[src/rtl/col_serializer.sv]
// Serializes a 128-bit column-reversed block into four 32-bit column words,
// optionally undoing the column-reverse byte permutation on capture.
module col_serializer #(
    parameter int unsigned UNDO_PERM = 1,
    parameter int unsigned CNT_W     = 16
) (
    input  logic             clk,
    input  logic             rst,
    input  logic             in_valid,
    output logic             in_ready,
    input  logic [127:0]     in_data,
    output logic             col_valid,
    input  logic             col_ready,
    output logic [31:0]      col_data,
    output logic [1:0]       col_idx,
    output logic             col_last,
    output logic [CNT_W-1:0] blk_cnt
);

    typedef enum logic [0:0] {StIdle, StSend} state_e;

    state_e             state_q, state_d;
    logic [1:0]         idx_q, idx_d;
    logic [127:0]       data_q, data_d;
    logic [CNT_W-1:0]   cnt_q, cnt_d;
    logic [127:0]       in_perm;
    logic               accept;

    // Reorder on capture so the output path is a plain 32-bit word select.
    for (genvar j = 0; j < 16; j++) begin : g_perm
        localparam int unsigned Src = (UNDO_PERM != 0) ? 4 * ((15 - j) % 4) + (15 - j) / 4 : j;
        assign in_perm[8*j +: 8] = in_data[8*Src +: 8];
    end

    always_comb begin
        in_ready = 1'b0;
        if (!rst) begin
            unique case (state_q)
                StIdle:  in_ready = 1'b1;
                StSend:  in_ready = col_ready && (idx_q == 2'd3);
                default: in_ready = 1'b0;
            endcase
        end
    end

    assign accept = in_valid && in_ready;

    always_comb begin
        state_d = state_q;
        idx_d   = idx_q;
        data_d  = data_q;
        cnt_d   = cnt_q;
        unique case (state_q)
            StIdle: begin
                if (accept) begin
                    state_d = StSend;
                    idx_d   = 2'd0;
                    data_d  = in_perm;
                end
            end
            StSend: begin
                if (col_ready) begin
                    if (idx_q == 2'd3) begin
                        cnt_d = cnt_q + CNT_W'(1);
                        idx_d = 2'd0;
                        if (accept) begin
                            data_d = in_perm;
                        end else begin
                            state_d = StIdle;
                        end
                    end else begin
                        idx_d = idx_q + 2'd1;
                    end
                end
            end
            default: state_d = StIdle;
        endcase
    end

    always_ff @(posedge clk) begin
        if (rst) begin
            state_q <= StIdle;
            idx_q   <= 2'd0;
            data_q  <= '0;
            cnt_q   <= '0;
        end else begin
            state_q <= state_d;
            idx_q   <= idx_d;
            data_q  <= data_d;
            cnt_q   <= cnt_d;
        end
    end

    assign col_valid = (state_q == StSend);
    assign col_idx   = idx_q;
    assign col_last  = col_valid && (idx_q == 2'd3);
    assign col_data  = col_valid ? data_q[32*idx_q +: 32] : 32'h0;
    assign blk_cnt   = cnt_q;

endmodule

[config.mk]
export PLATFORM = ihp-sg13g2
export DESIGN_NAME = col_serializer
export DESIGN_NICKNAME = d
export VERILOG_FILES = /design/src/rtl/col_serializer.sv
export SDC_FILE = /design/constraint.sdc
export NUM_CORES = 1
export LEC_CHECK = 0
export BUFFER_PORTS_ARGS = -buffer_cell sg13g2_buf_2
export CAP_MARGIN = 20
export CORE_UTILIZATION = 38
export CTS_BUF_LIST = sg13g2_buf_8
export DETAILED_ROUTE_END_ITERATION = 10
export GPL_TIMING_DRIVEN = 0
export SLEW_MARGIN = 25
export SYNTH_ARGS = -nofsm -noshare
export SYNTH_HDL_FRONTEND = slang
export SYNTH_SLANG_ARGS = --single-unit
[constraint.sdc]
create_clock -name clk -period 1.3 [get_ports clk]
set_clock_uncertainty 0.05 [all_clocks]
set_input_delay 0 -clock clk [delete_from_list [all_inputs] [get_ports clk]]
set_output_delay 0 -clock clk [all_outputs]
set_load 0.005 [all_outputs]
[Yosys cells after proc, flatten, opt, wreduce, memory -nomap -nowiden]
Index checks and enable logic that the tools add are counted.
Storage, ports and cells
  logic and storage cells: 33
  bits of input ports: 132
  output and inout port bits: 53
  register bits: 147
Operators by class
  reduce and logical (&&, ||, !) cells: 6
  equal/unequal tests: 4
  muxes and demuxes: 15
  shift operators: 1
  add/sub/neg operators: 2
  bitwise logic cells: 1
Operators by type and width (count)
  $mux W128: 3
  $pmux W128 S2: 1
  $shiftx A128 B8 Y32: 1
  $mux W32: 1
  $add A16 B1 Y16 const B: 1
  $mux W2: 3
  $mux W1: 4
  $ne A2 B2 Y1 const B: 2
  $pmux W1 S2: 2
  $pmux W2 S2: 1
  $reduce_and A2 Y1: 2
  $logic_and A1 B1 Y1: 3
  $reduce_and A3 Y1: 1
  $add A2 B1 Y2 const B: 1
  $eq A2 B2 Y1 const B: 1
  $ne A2 B1 Y1 const B: 1
  $not A1 Y1: 1

[Longest topological paths before layout]
Gate-level depths: netlist of the first run.
  word-level depth: 9
  depth in mapped cells: 7
  mapped depth without buffers: 4

[Least setup slack after synthesis of the first run]
No wires, ideal clock.
  path kind: register to register
  start: register idx_q[0] (netlist: col_idx[0])
  end: register data_q[10]
  required time: 1.132 ns
  library setup time: 0.118 ns
  period minus slack after synthesis: 1.072 ns
  slack: 0.228 ns
  arrival time: 0.903 ns
  path buffers: 3
  stages on the path, launching flop included: 8
  cells stage by stage: dfrbpq_1 buf_2 nand3_1 a21oi_2 nand2_2 buf_16 buf_16 mux2_1
Between the ends
  cells in the longest elaborated chain, start to end: 9
  elaborated cells on any way between the ends: 11
  classes of those cells: eq/ne: 2; mux: 6; reduce/logical: 3
RTL lines
  start: declaration: line 23  | logic [1:0] idx_q, idx_d;
  start signal: assignment: line 88  | idx_q <= idx_d;
  $eq A2 B2 Y1 (*): line 40  | StSend: in_ready = col_ready && (idx_q == 2'd3);
  $logic_and A1 B1 Y1 (*): line 40
  $pmux W1 S2 (*): line 38  | unique case (state_q)
  $mux W1 (*): line 37  | if (!rst) begin
  net in_ready: line 10  | output logic in_ready,
  $logic_and A1 B1 Y1 (*): line 46  | assign accept = in_valid && in_ready;
  $mux W128 (*)
  $mux W128 (2 in a row)
  $pmux W128 S2 (*)
  end signal: assignment: line 89  | data_q <= data_d;
  end: declaration: line 24  | logic [127:0] data_q, data_d;
The timed path passes the listed nets; every way through them passes the cells marked *. The select of a mux whose other input is x is not followed.
A chain may end at the register's enable or synchronous reset.

[Worst setup path after layout of the first run]
  start: register idx_q[0] (netlist: col_idx[0])
  end: register data_q[99]
Between the ends
  cells in the longest elaborated chain, start to end: 9
  elaborated cells on any way between the ends: 11
  classes of those cells: eq/ne: 2; mux: 6; reduce/logical: 3
RTL lines (line)
  $eq A2 B2 Y1 (*): 40, 63
  $logic_and A1 B1 Y1: 40
  $pmux W1 S2: 38
  $mux W1: 37
  $logic_and A1 B1 Y1: 46
  $mux W128 (3 in a row)
  $pmux W128 S2
Every way passes the cells marked *; elsewhere a longest branch is shown, timed or not. The select of a mux whose other input is x is not followed.

==> impl_metrics.env, run 1 <==
export IMPL_crit_type="reg2reg"
export IMPL_cpMostUsedCell="buf_16"
export IMPL_cts_root_buf="buf_8"
export IMPL_crit_chain="nand3_1 > buf_1 > a21oi_2 > nand2_2 > buf_16 > buf_16 > buf_16 > buf_16 > mux2_1"
export IMPL_tritoncts="built"
export IMPL_htreeDepth=5
export IMPL_drt_iter0_markers=241
export IMPL_die_area_sq_um=51400
export IMPL_relSlewSlack_pct=90.8
export IMPL_clock_sinks=147
export IMPL_start_util_pct=38.6
export IMPL_vias=6046
export IMPL_p_per_area_nw_per_um2=569
export IMPL_syn_avg_cell_area_sq_um=23.2
export IMPL_utilization_pct=59.8
export IMPL_port_buffers=182
export IMPL_hpwlAfterDp_um=25400
export IMPL_yosys_warnings=1
export IMPL_hp_class="in2reg"
export IMPL_critPathTopFamily="buffers and inverters"
export IMPL_final_common_cell="buf_2"
export IMPL_die_y_um=227
export IMPL_drt_pass1_iterations=4
export IMPL_max_cap_violations=0
export IMPL_worst_skew_pair_late_latency_ns=0.30
export IMPL_end_kind="flip-flop"
export IMPL_clk_pin_slew_worst_paths_ns=0.03
export IMPL_critPathCapture="data_q[99]$_SDFFE_PP0P_"
export IMPL_violations="fanout limit"
export IMPL_status="complete, but fails checks"
export IMPL_min_period_over_period_pct=99.4
export IMPL_reg2reg_depth=9
export IMPL_grt_pass1_vias=6794
export IMPL_vias_per_cell=5.07
export IMPL_fin_hold_ws_ns=0.0574
export IMPL_postRouteAntennaNets=0
export IMPL_grt_ovfl_total=0
export IMPL_rsz0062_at_grt="yes"
export IMPL_crit_path_start="col_idx[0]$_SDFFE_PP0P_"
export IMPL_final_cell_mix="buf_2 (196), tiehi (147), dfrbpq_1 (144)"
export IMPL_cp_num_cells=9
export IMPL_gp_congestion=0.537
export IMPL_critical_path_arrival_ns=1.42
export IMPL_ys_types=29
export IMPL_finalNetCount=1313
export IMPL_rows=50
export IMPL_cts_inserted_buffers=49
export IMPL_post_drt_wl_per_cell_um=29.0
export IMPL_multi_input_area_sq_um=5840
export IMPL_antenna_found_initial=0
export IMPL_grt_max_degree=17
export IMPL_fill_cells=1798
export IMPL_fmax_mhz=774
export IMPL_syn_area_sq_um=14000
export IMPL_period_minus_slack_ns=1.29
export IMPL_crit_slowest_cell="dfrbpq_2"
export IMPL_fp_dieW_um=227
export IMPL_finalHoldViolCount=0
export IMPL_rr_endpoint="data_q[99]$_SDFFE_PP0P_"
export IMPL_ys_ff_latch=147
export IMPL_drive_gt1_share_pct=25.8
export IMPL_grt_pass1_wl_um=51000
export IMPL_drv_fanout=1
export IMPL_area_growth_pct=54.8
export IMPL_start_kind="flip-flop"
export IMPL_ys_seq_area_share_pct=51.5
export IMPL_tap_cells=0
export IMPL_slew_viol_final=0
export IMPL_reg2reg_slack_ns=0.008
export IMPL_seqCellArea_sq_um=7210
export IMPL_track_usage_pct=8.94
export IMPL_max_slew_worst_pin_slew_ns=0.230
export IMPL_p_leak_nw=1120
export IMPL_drc=0
export IMPL_wl_um=34500
export IMPL_clockBufferDepth=3
export IMPL_fp_coreArea_sq_um=36200
export IMPL_critPathBufInv=5
export IMPL_path_max_fanout=8
export IMPL_diodes=0
export IMPL_required_ns=1.43
export IMPL_setup_viol=0
export IMPL_critPathMaxStageDelay_ns=0.21
export IMPL_irDropWorstVdd_uv=7000
export IMPL_reg2reg_from="col_idx[0]$_SDFFE_PP0P_"
export IMPL_io_pins=185
export IMPL_netlist_instances=602
worst register-to-register path, stage delays in order (launching register included):
cell and delay (ns):
dfrbpq_2 0.21, nand3_1 0.11, buf_1 0.10, a21oi_2 0.08, nand2_2 0.12, buf_16 0.11, buf_16 0.10, buf_16 0.08
buf_16 0.08, mux2_1 0.14
report_power, final:
group / switching, mW / internal [mW]
Combinational: 0.464 / 1.02
Clock: 1.49 / 2.79
Sequential: 0.0912 / 6.46
layer usage:
layer   vias up  share of wire, %  routed length [um]  track usage, %
Metal4        0               1.2                 415               0
Metal2     2697                55               19100            22.1
Metal3       66                44               15000            14.4
Metal1     3283                 -                   -               -
Metal5        -                 0                   0               0
area by class of cell:
class	instances	area share (%)
Buffer	48	5.07
Clock buffer	49	5.34
Clock inverter	13	0.327
Inverter	4	0.101
Multi-Input combinational cell	400	27.0
Sequential cell	147	33.3
Tie cell	147	4.93
Timing Repair Buffer	384	23.9
flip-flops by register name, indices dropped and copies added, names as in the netlist:
signal	count
col_valid	1
blk_cnt	16
data_q	128
col_idx	2
metrics by stage:
stage / setup TNS, ns / instance area (sq um) / std cells / setup WS, ns / power [mW]
global placement: 0 / 16700 / 930 / 0.0776 / 7.61
finish: 0 / 21600 / 1192 / 0.00800 / 12.3
detailed placement: -72.51 / 17000 / 973 / -0.735 / 7.67
CTS: 0 / 21000 / 1180 / 0.000283 / 12.3
floorplan: 0 / 15000 / 748 / 0.228 / 7.30
global route: -4.54 / 21600 / 1192 / -0.0648 / 12.7
worst min path at each step:
stage | from | end | slack (ns) | cells past startpoint
after floorplan | in_valid | col_valid$_SDFF_PP0_ | 0.04 | 2
after global placement | in_data[115] | data_q[35]$_SDFFE_PP0P_ | 0.14 | 2
after detailed placement | in_data[72] | data_q[72]$_SDFFE_PP0P_ | 0.14 | 2
after CTS | rst | data_q[122]$_SDFFE_PP0P_ | 0.05 | 4
after global routing | rst | data_q[122]$_SDFFE_PP0P_ | 0.07 | 4
final | rst | data_q[122]$_SDFFE_PP0P_ | 0.06 | 4
Yosys cell counts:
cell type / number / area share [%]
nand2_1: 4 / 0.21
nor3_1: 1 / 0.065
tiehi: 1 / 0.052
a21oi_1: 9 / 0.58
nor4_1: 1 / 0.078
xor2_1: 6 / 0.62
nor2_1: 13 / 0.68
nor3_2: 1 / 0.12
nand2_2: 1 / 0.078
mux4_1: 32 / 8.7
nand3_1: 7 / 0.45
mux2_1: 129 / 17
nand3b_1: 2 / 0.18
nor2b_1: 130 / 8.4
buf_2: 6 / 0.39
dfrbpq_1: 147 / 52
buf_4: 3 / 0.31
inv_1: 4 / 0.16
and3_1: 4 / 0.36
buf_1: 24 / 1.2
and2_1: 35 / 2.3
a21oi_2: 1 / 0.10
xnor2_1: 5 / 0.52
a21o_1: 1 / 0.091
buf_16: 11 / 3.6
buf_8: 6 / 1.0
o21ai_1: 5 / 0.32
nand4_1: 10 / 0.78
and4_1: 3 / 0.31
cell families after synthesis:
group / Yosys count / synth area share [%]
xor gates and xnor gates: 11 / 1.14
muxes: 161 / 25.5
AOI/OAI and AO/OA: 16 / 1.10
buffers and inverters: 54 / 6.69
DFF: 147 / 51.5
other: 1 / 0.0519
and+or+nand+nor: 212 / 14.0
repair_timing:
action	CTS	global route
setup endpoints to repair	159	121
endpoints found under the hold margin	132	0
gates resized for setup	86	45
pin swaps	5	6
hold buffers	130	0
setup buffers	16	15
No activity file was read; power rests on OpenSTA's default activity.
==> inputs of run 2 (changes only) <==
==> constraint.sdc (replaced) <==
create_clock -name clk -period 1.3 [get_ports clk]
set_clock_uncertainty 0.05 [all_clocks]
set_input_delay 0.195 -clock clk [delete_from_list [all_inputs] [get_ports clk]]
set_output_delay 0.195 -clock clk [all_outputs]
set_load 0.005 [all_outputs]
==> impl_metrics.env, run 2 (synthesized netlist as in run 1, its figures left out) <==
export IMPL_status="complete, but fails checks"
export IMPL_violations="fanout limit, setup timing"
export IMPL_metal4_length_um=328
export IMPL_cts_inserted_buffers=49
export IMPL_gp_congestion=0.537
export IMPL_grt_pass1_vias=6257
export IMPL_critPathMaxStageDelay_ns=0.22
export IMPL_crit_chain="buf_8 > buf_16 > buf_16 > buf_16 > mux4_1 > and2_1 > buf_2"
export IMPL_final_cell_mix="buf_2 (191), tiehi (147), dfrbpq_1 (144)"
export IMPL_fill_cells=1906
export IMPL_final_common_cell="buf_2"
export IMPL_vias=5582
export IMPL_antenna_found_initial=0
export IMPL_die_area_sq_um=51400
export IMPL_fp_dieW_um=227
export IMPL_rows=50
export IMPL_wl_metal3_um=15000
export IMPL_p_per_area_nw_per_um2=604
export IMPL_clk_pin_slew_worst_paths_ns=0.03
export IMPL_worst_skew_pair_late_latency_ns=0.30
export IMPL_postRouteAntennaNets=0
export IMPL_reg2reg_slack_ns=-0.08
export IMPL_area_growth_pct=44.2
export IMPL_wl_um=32800
export IMPL_relSlewSlack_pct=90.7
export IMPL_min_period_over_period_pct=113
export IMPL_grt_ovfl_total=0
export IMPL_fmax_mhz=683
export IMPL_end_kind="output port"
export IMPL_period_minus_slack_ns=1.46
export IMPL_drt_pass1_iterations=4
export IMPL_metal2Wirelength_um=17500
export IMPL_die_y_um=227
export IMPL_worst_slack_ns=-0.163
export IMPL_crit_type="reg2out"
export IMPL_hpwlAfterDp_um=25400
export IMPL_vias_per_cell=5.15
export IMPL_track_usage_pct=8.51
export IMPL_final_cells=1083
export IMPL_grt_max_degree=17
export IMPL_dp_slack_ns=-0.846
export IMPL_drv_fanout=1
export IMPL_cpMostUsedCell="buf_16"
export IMPL_port_buffers=182
export IMPL_drive_gt1_share_pct=29.5
export IMPL_drt_iter0_markers=186
export IMPL_required_ns=1.05
export IMPL_slew_viol_final=0
export IMPL_start_kind="flip-flop"
export IMPL_drc=0
export IMPL_critical_path_arrival_ns=1.22
export IMPL_clock_sinks=147
export IMPL_dpl_cell_count=973
export IMPL_grt_pass1_wl_um=47900
export IMPL_hp_class="in2reg"
export IMPL_largest_reg_flops=128
export IMPL_start_util_pct=38.6
export IMPL_htreeDepth=5
export IMPL_placed_cell_area_sq_um=17000
export IMPL_fp_coreArea_sq_um=36200
export IMPL_diodes=0
export IMPL_io_pins=185
export IMPL_setup_viol=102
export IMPL_irDropWorstVdd_uv=9560
export IMPL_finalNetCount=1204
export IMPL_path_max_fanout=8
export IMPL_top_register="data_q"
export IMPL_crit_slowest_cell="mux4_1"
export IMPL_p_leak_nw=1180
export IMPL_max_cap_violations=0
export IMPL_tap_cells=0
export IMPL_tritoncts="built"
export IMPL_max_slew_worst_pin_slew_ns=0.233
export IMPL_finalHoldViolCount=0
export IMPL_cts_root_buf="buf_8"
export IMPL_top_layer_used="Metal4"
export IMPL_setup_tns_ns=-5.07
export IMPL_postLayoutCellArea_sq_um=20100
export IMPL_clockBufferDepth=3
export IMPL_rsz0062_at_grt="yes"
export IMPL_post_drt_wl_per_cell_um=30.3
run 2: cell count changes in the layout (fill, tap and decap cells not counted), sizes merged:
cell and delta:
buf +16, dlygate4sd3 -125
run 2: routing by layer:
metal   vias up  GRT usage, %
Metal5        -             0
Metal4        0             0
Metal3       48          14.2
Metal2     2476          20.4
Metal1     3058             -
run 2: critical path, delay by kind of cell, from the launching register on:
family | cells | cell delay (ns)
simple gates | 1 | 0.09
buf+inv | 5 | 0.39
flops | 1 | 0.21
mux | 1 | 0.22
run 2: area by class of cell:
type                    instances  area (sq um)  area share [%]
flip-flops and latches        147          7210            35.8
repair buffers                278          3800            18.9
multi-input cells             400          5840            29.0
clock inverters                13          70.8           0.351
tie cells                     147          1070            5.30
inverters                       4          21.8           0.108
plain buffers                  45           985            4.89
clock buffers                  49          1160            5.74
run 2: path summary, 6_finish.rpt:
kind	from	endpoint	cells after the start
setup / recovery	col_idx[0]$_SDFFE_PP0P_	col_data[13]	7
hold / removal	in_data[76]	data_q[76]$_SDFFE_PP0P_	2
hold reg to reg	blk_cnt[15]$_SDFFE_PP0P_	blk_cnt[15]$_SDFFE_PP0P_	2
setup reg to reg	col_idx[0]$_SDFFE_PP0P_	col_valid$_SDFF_PP0_	15
run 2: repair_timing:
action                                  CTS  global route
hold buffers                              0             5
resized for setup                       117            48
setup buffers                            28            24
endpoints found under the hold margin     0             5
pin swaps                                22            10
endpoints found under the setup margin  159           161
run 2: report_power, final:
group / internal [mW] / switching (mW) / total, mW
Combinational: 0.893 / 0.435 / 1.33
Clock: 2.79 / 1.50 / 4.28
Sequential: 6.46 / 0.0922 / 6.56
run 2: metrics by stage:
| step | hold slack, ns | total power [mW] | util, % |
|---|---|---|---|
| final | 0.0321 | 12.2 | 55.7 |
| after global routing | -0.00256 | 12.6 | 55.7 |
| after CTS | 0.00523 | 12.1 | 53.5 |
| after detailed placement | 0.267 | 7.67 | 47.0 |
| after global placement | 0.257 | 7.61 | 46.1 |
| after floorplan | 0.240 | 7.30 | - |
==> inputs of run 3 (changes only) <==
--- a/config.mk
+++ b/config.mk
@@ -11,6 +11,7 @@
 export CTS_BUF_LIST = sg13g2_buf_8
 export DETAILED_ROUTE_END_ITERATION = 10
 export GPL_TIMING_DRIVEN = 0
+export HOLD_SLACK_MARGIN = 0.1
 export SLEW_MARGIN = 25
 export SYNTH_ARGS = -nofsm -noshare
 export SYNTH_HDL_FRONTEND = slang
==> impl_metrics.env, run 3 (synthesized netlist as in run 1, its figures left out) <==
export IMPL_critPathMaxStageDelay_ns=0.20
export IMPL_port_buffers=182
export IMPL_largest_reg_flops=128
export IMPL_clockPowerShare_pct=34.5
export IMPL_critPathBufInv=5
export IMPL_final_cells=1211
export IMPL_gp_congestion=0.537
export IMPL_violations="fanout limit, setup timing"
export IMPL_end_kind="output port"
export IMPL_clockBufferDepth=3
export IMPL_postRouteAntennaNets=0
export IMPL_required_ns=1.05
export IMPL_metal2Wirelength_um=19400
export IMPL_slew_viol_final=0
export IMPL_drt_pass1_iterations=4
export IMPL_crit_type="reg2out"
export IMPL_htreeDepth=5
export IMPL_start_util_pct=38.6
export IMPL_p_per_area_nw_per_um2=559
export IMPL_crit_slowest_cell="dfrbpq_2"
export IMPL_cts_inserted_buffers=49
export IMPL_hpwlAfterDp_um=25400
export IMPL_max_slew_worst_pin_slew_ns=0.248
export IMPL_switchingPower_mw=2.07
export IMPL_die_y_um=227
export IMPL_vias=6128
export IMPL_setup_tns_ns=-4.10
export IMPL_drt_iter0_markers=286
export IMPL_max_cap_violations=0
export IMPL_rows=50
export IMPL_area_growth_pct=58.7
export IMPL_metal4_length_um=404
export IMPL_final_cell_mix="buf_2 (194), tiehi (147), dfrbpq_1 (144)"
export IMPL_intPower_mw=10.3
export IMPL_critPathTopFamily="buffers and inverters"
export IMPL_combinationalPowerShare_pct=12.7
export IMPL_critical_path_arrival_ns=1.23
export IMPL_fin_hold_ws_ns=0.146
export IMPL_period_minus_slack_ns=1.48
export IMPL_rsz0062_at_grt="yes"
export IMPL_drc=0
export IMPL_min_period_over_period_pct=114
export IMPL_post_drt_wl_per_cell_um=28.9
export IMPL_clock_sinks=147
export IMPL_wl_metal3_um=15200
export IMPL_cts_root_buf="buf_8"
export IMPL_antenna_found_initial=0
export IMPL_vias_per_cell=5.06
export IMPL_dpl_cell_count=973
export IMPL_pwr_share_seq_pct=52.8
export IMPL_worst_slack_ns=-0.178
export IMPL_relSlewSlack_pct=90.1
export IMPL_wl_um=35000
export IMPL_hp_class="in2reg"
export IMPL_grt_pass1_vias=6814
export IMPL_total_power_mw=12.4
export IMPL_final_common_cell="buf_2"
export IMPL_finalHoldViolCount=0
export IMPL_grt_pass1_wl_um=51500
export IMPL_status="complete, but fails checks"
export IMPL_reg2reg_slack_ns=-0.07
export IMPL_clk_pin_slew_worst_paths_ns=0.03
export IMPL_p_leak_nw=1100
export IMPL_tritoncts="built"
export IMPL_top_register="data_q"
export IMPL_start_kind="flip-flop"
export IMPL_fp_coreArea_sq_um=36200
export IMPL_diodes=0
export IMPL_fp_dieW_um=227
export IMPL_finalNetCount=1332
export IMPL_top_layer_used="Metal4"
export IMPL_drv_fanout=1
export IMPL_crit_chain="buf_8 > buf_16 > buf_8 > buf_16 > mux4_1 > and2_1 > buf_2"
export IMPL_track_usage_pct=9.00
export IMPL_tap_cells=0
export IMPL_setup_viol=42
export IMPL_path_max_fanout=7
export IMPL_grt_ovfl_total=0
export IMPL_io_pins=185
export IMPL_grt_max_degree=17
export IMPL_irDropWorstVdd_uv=10000
export IMPL_drive_gt1_share_pct=26.8
export IMPL_fmax_mhz=677
export IMPL_die_area_sq_um=51400
export IMPL_swShare_pct=16.7
export IMPL_worst_skew_pair_late_latency_ns=0.30
[run 3: cell types whose count changed in the layout (fill, tap and decap cells not counted), sizes merged]
cell and change:
buf +3, dlygate4sd3 +125
[run 3: through the flow]
| stage | setup slack, ns | cell area, sq um | utilization, % |
|---|---|---|---|
| floorplan | 0.138 | 15000 | - |
| global placement | -0.117 | 16700 | 46.1 |
| detailed placement | -0.846 | 17000 | 47.0 |
| CTS | -0.170 | 21500 | 59.4 |
| global route | -0.248 | 22200 | 61.3 |
| finish | -0.178 | 22200 | 61.3 |
[run 3: worst paths after layout]
path,startpoint,to,cells after the start
setup / recovery,col_idx[0]$_SDFFE_PP0P_,col_data[30],7
hold / removal,col_ready,col_idx[0]$_SDFFE_PP0P_,4
setup reg to reg,col_idx[0]$_SDFFE_PP0P_,col_valid$_SDFF_PP0_,15
hold reg to reg,blk_cnt[15]$_SDFFE_PP0P_,blk_cnt[15]$_SDFFE_PP0P_,2
[run 3: worst register-to-register path, delay by kind of cell (launching register included)]
family          cells  stage delay (ns)
flops               1             0.20
buf+inv            12             0.82
simple gates        2             0.12
compound gates      1             0.06
[run 3: area by class of cell]
class / instances / area [sq um]
fillers: 1747 / 14000
clock buffers: 49 / 1160
tie cells: 147 / 1070
inverters: 4 / 21.8
multi-input cells: 400 / 5840
flip-flops and latches: 147 / 7210
repair buffers: 407 / 5860
plain buffers: 44 / 962
clock inverters: 13 / 70.8
[run 3: power groups by stage]
stage                     sequential, mW  combinational, mW  clock, mW
after floorplan                     6.56              0.735          0
after global placement              6.60               1.02          0
after global routing                6.57               1.67       4.55
after CTS                           6.56               1.47       4.32
final                               6.56               1.57       4.28
after detailed placement            6.60               1.07          0
[run 3: routing by layer]
layer	GRT usage, %	vias up
Metal1	-	3314
Metal5	0	-
Metal3	14.4	57
Metal4	0	0
Metal2	22.5	2757
[run 3: timing repair]
| item | in CTS | in global routing |
|---|---|---|
| hold buffers | 130 | 0 |
| setup endpoints to repair | 159 | 155 |
| pin swaps | 22 | 10 |
| endpoints found under the hold margin | 131 | 0 |
| gates resized for setup | 117 | 51 |
| setup buffers | 28 | 28 |
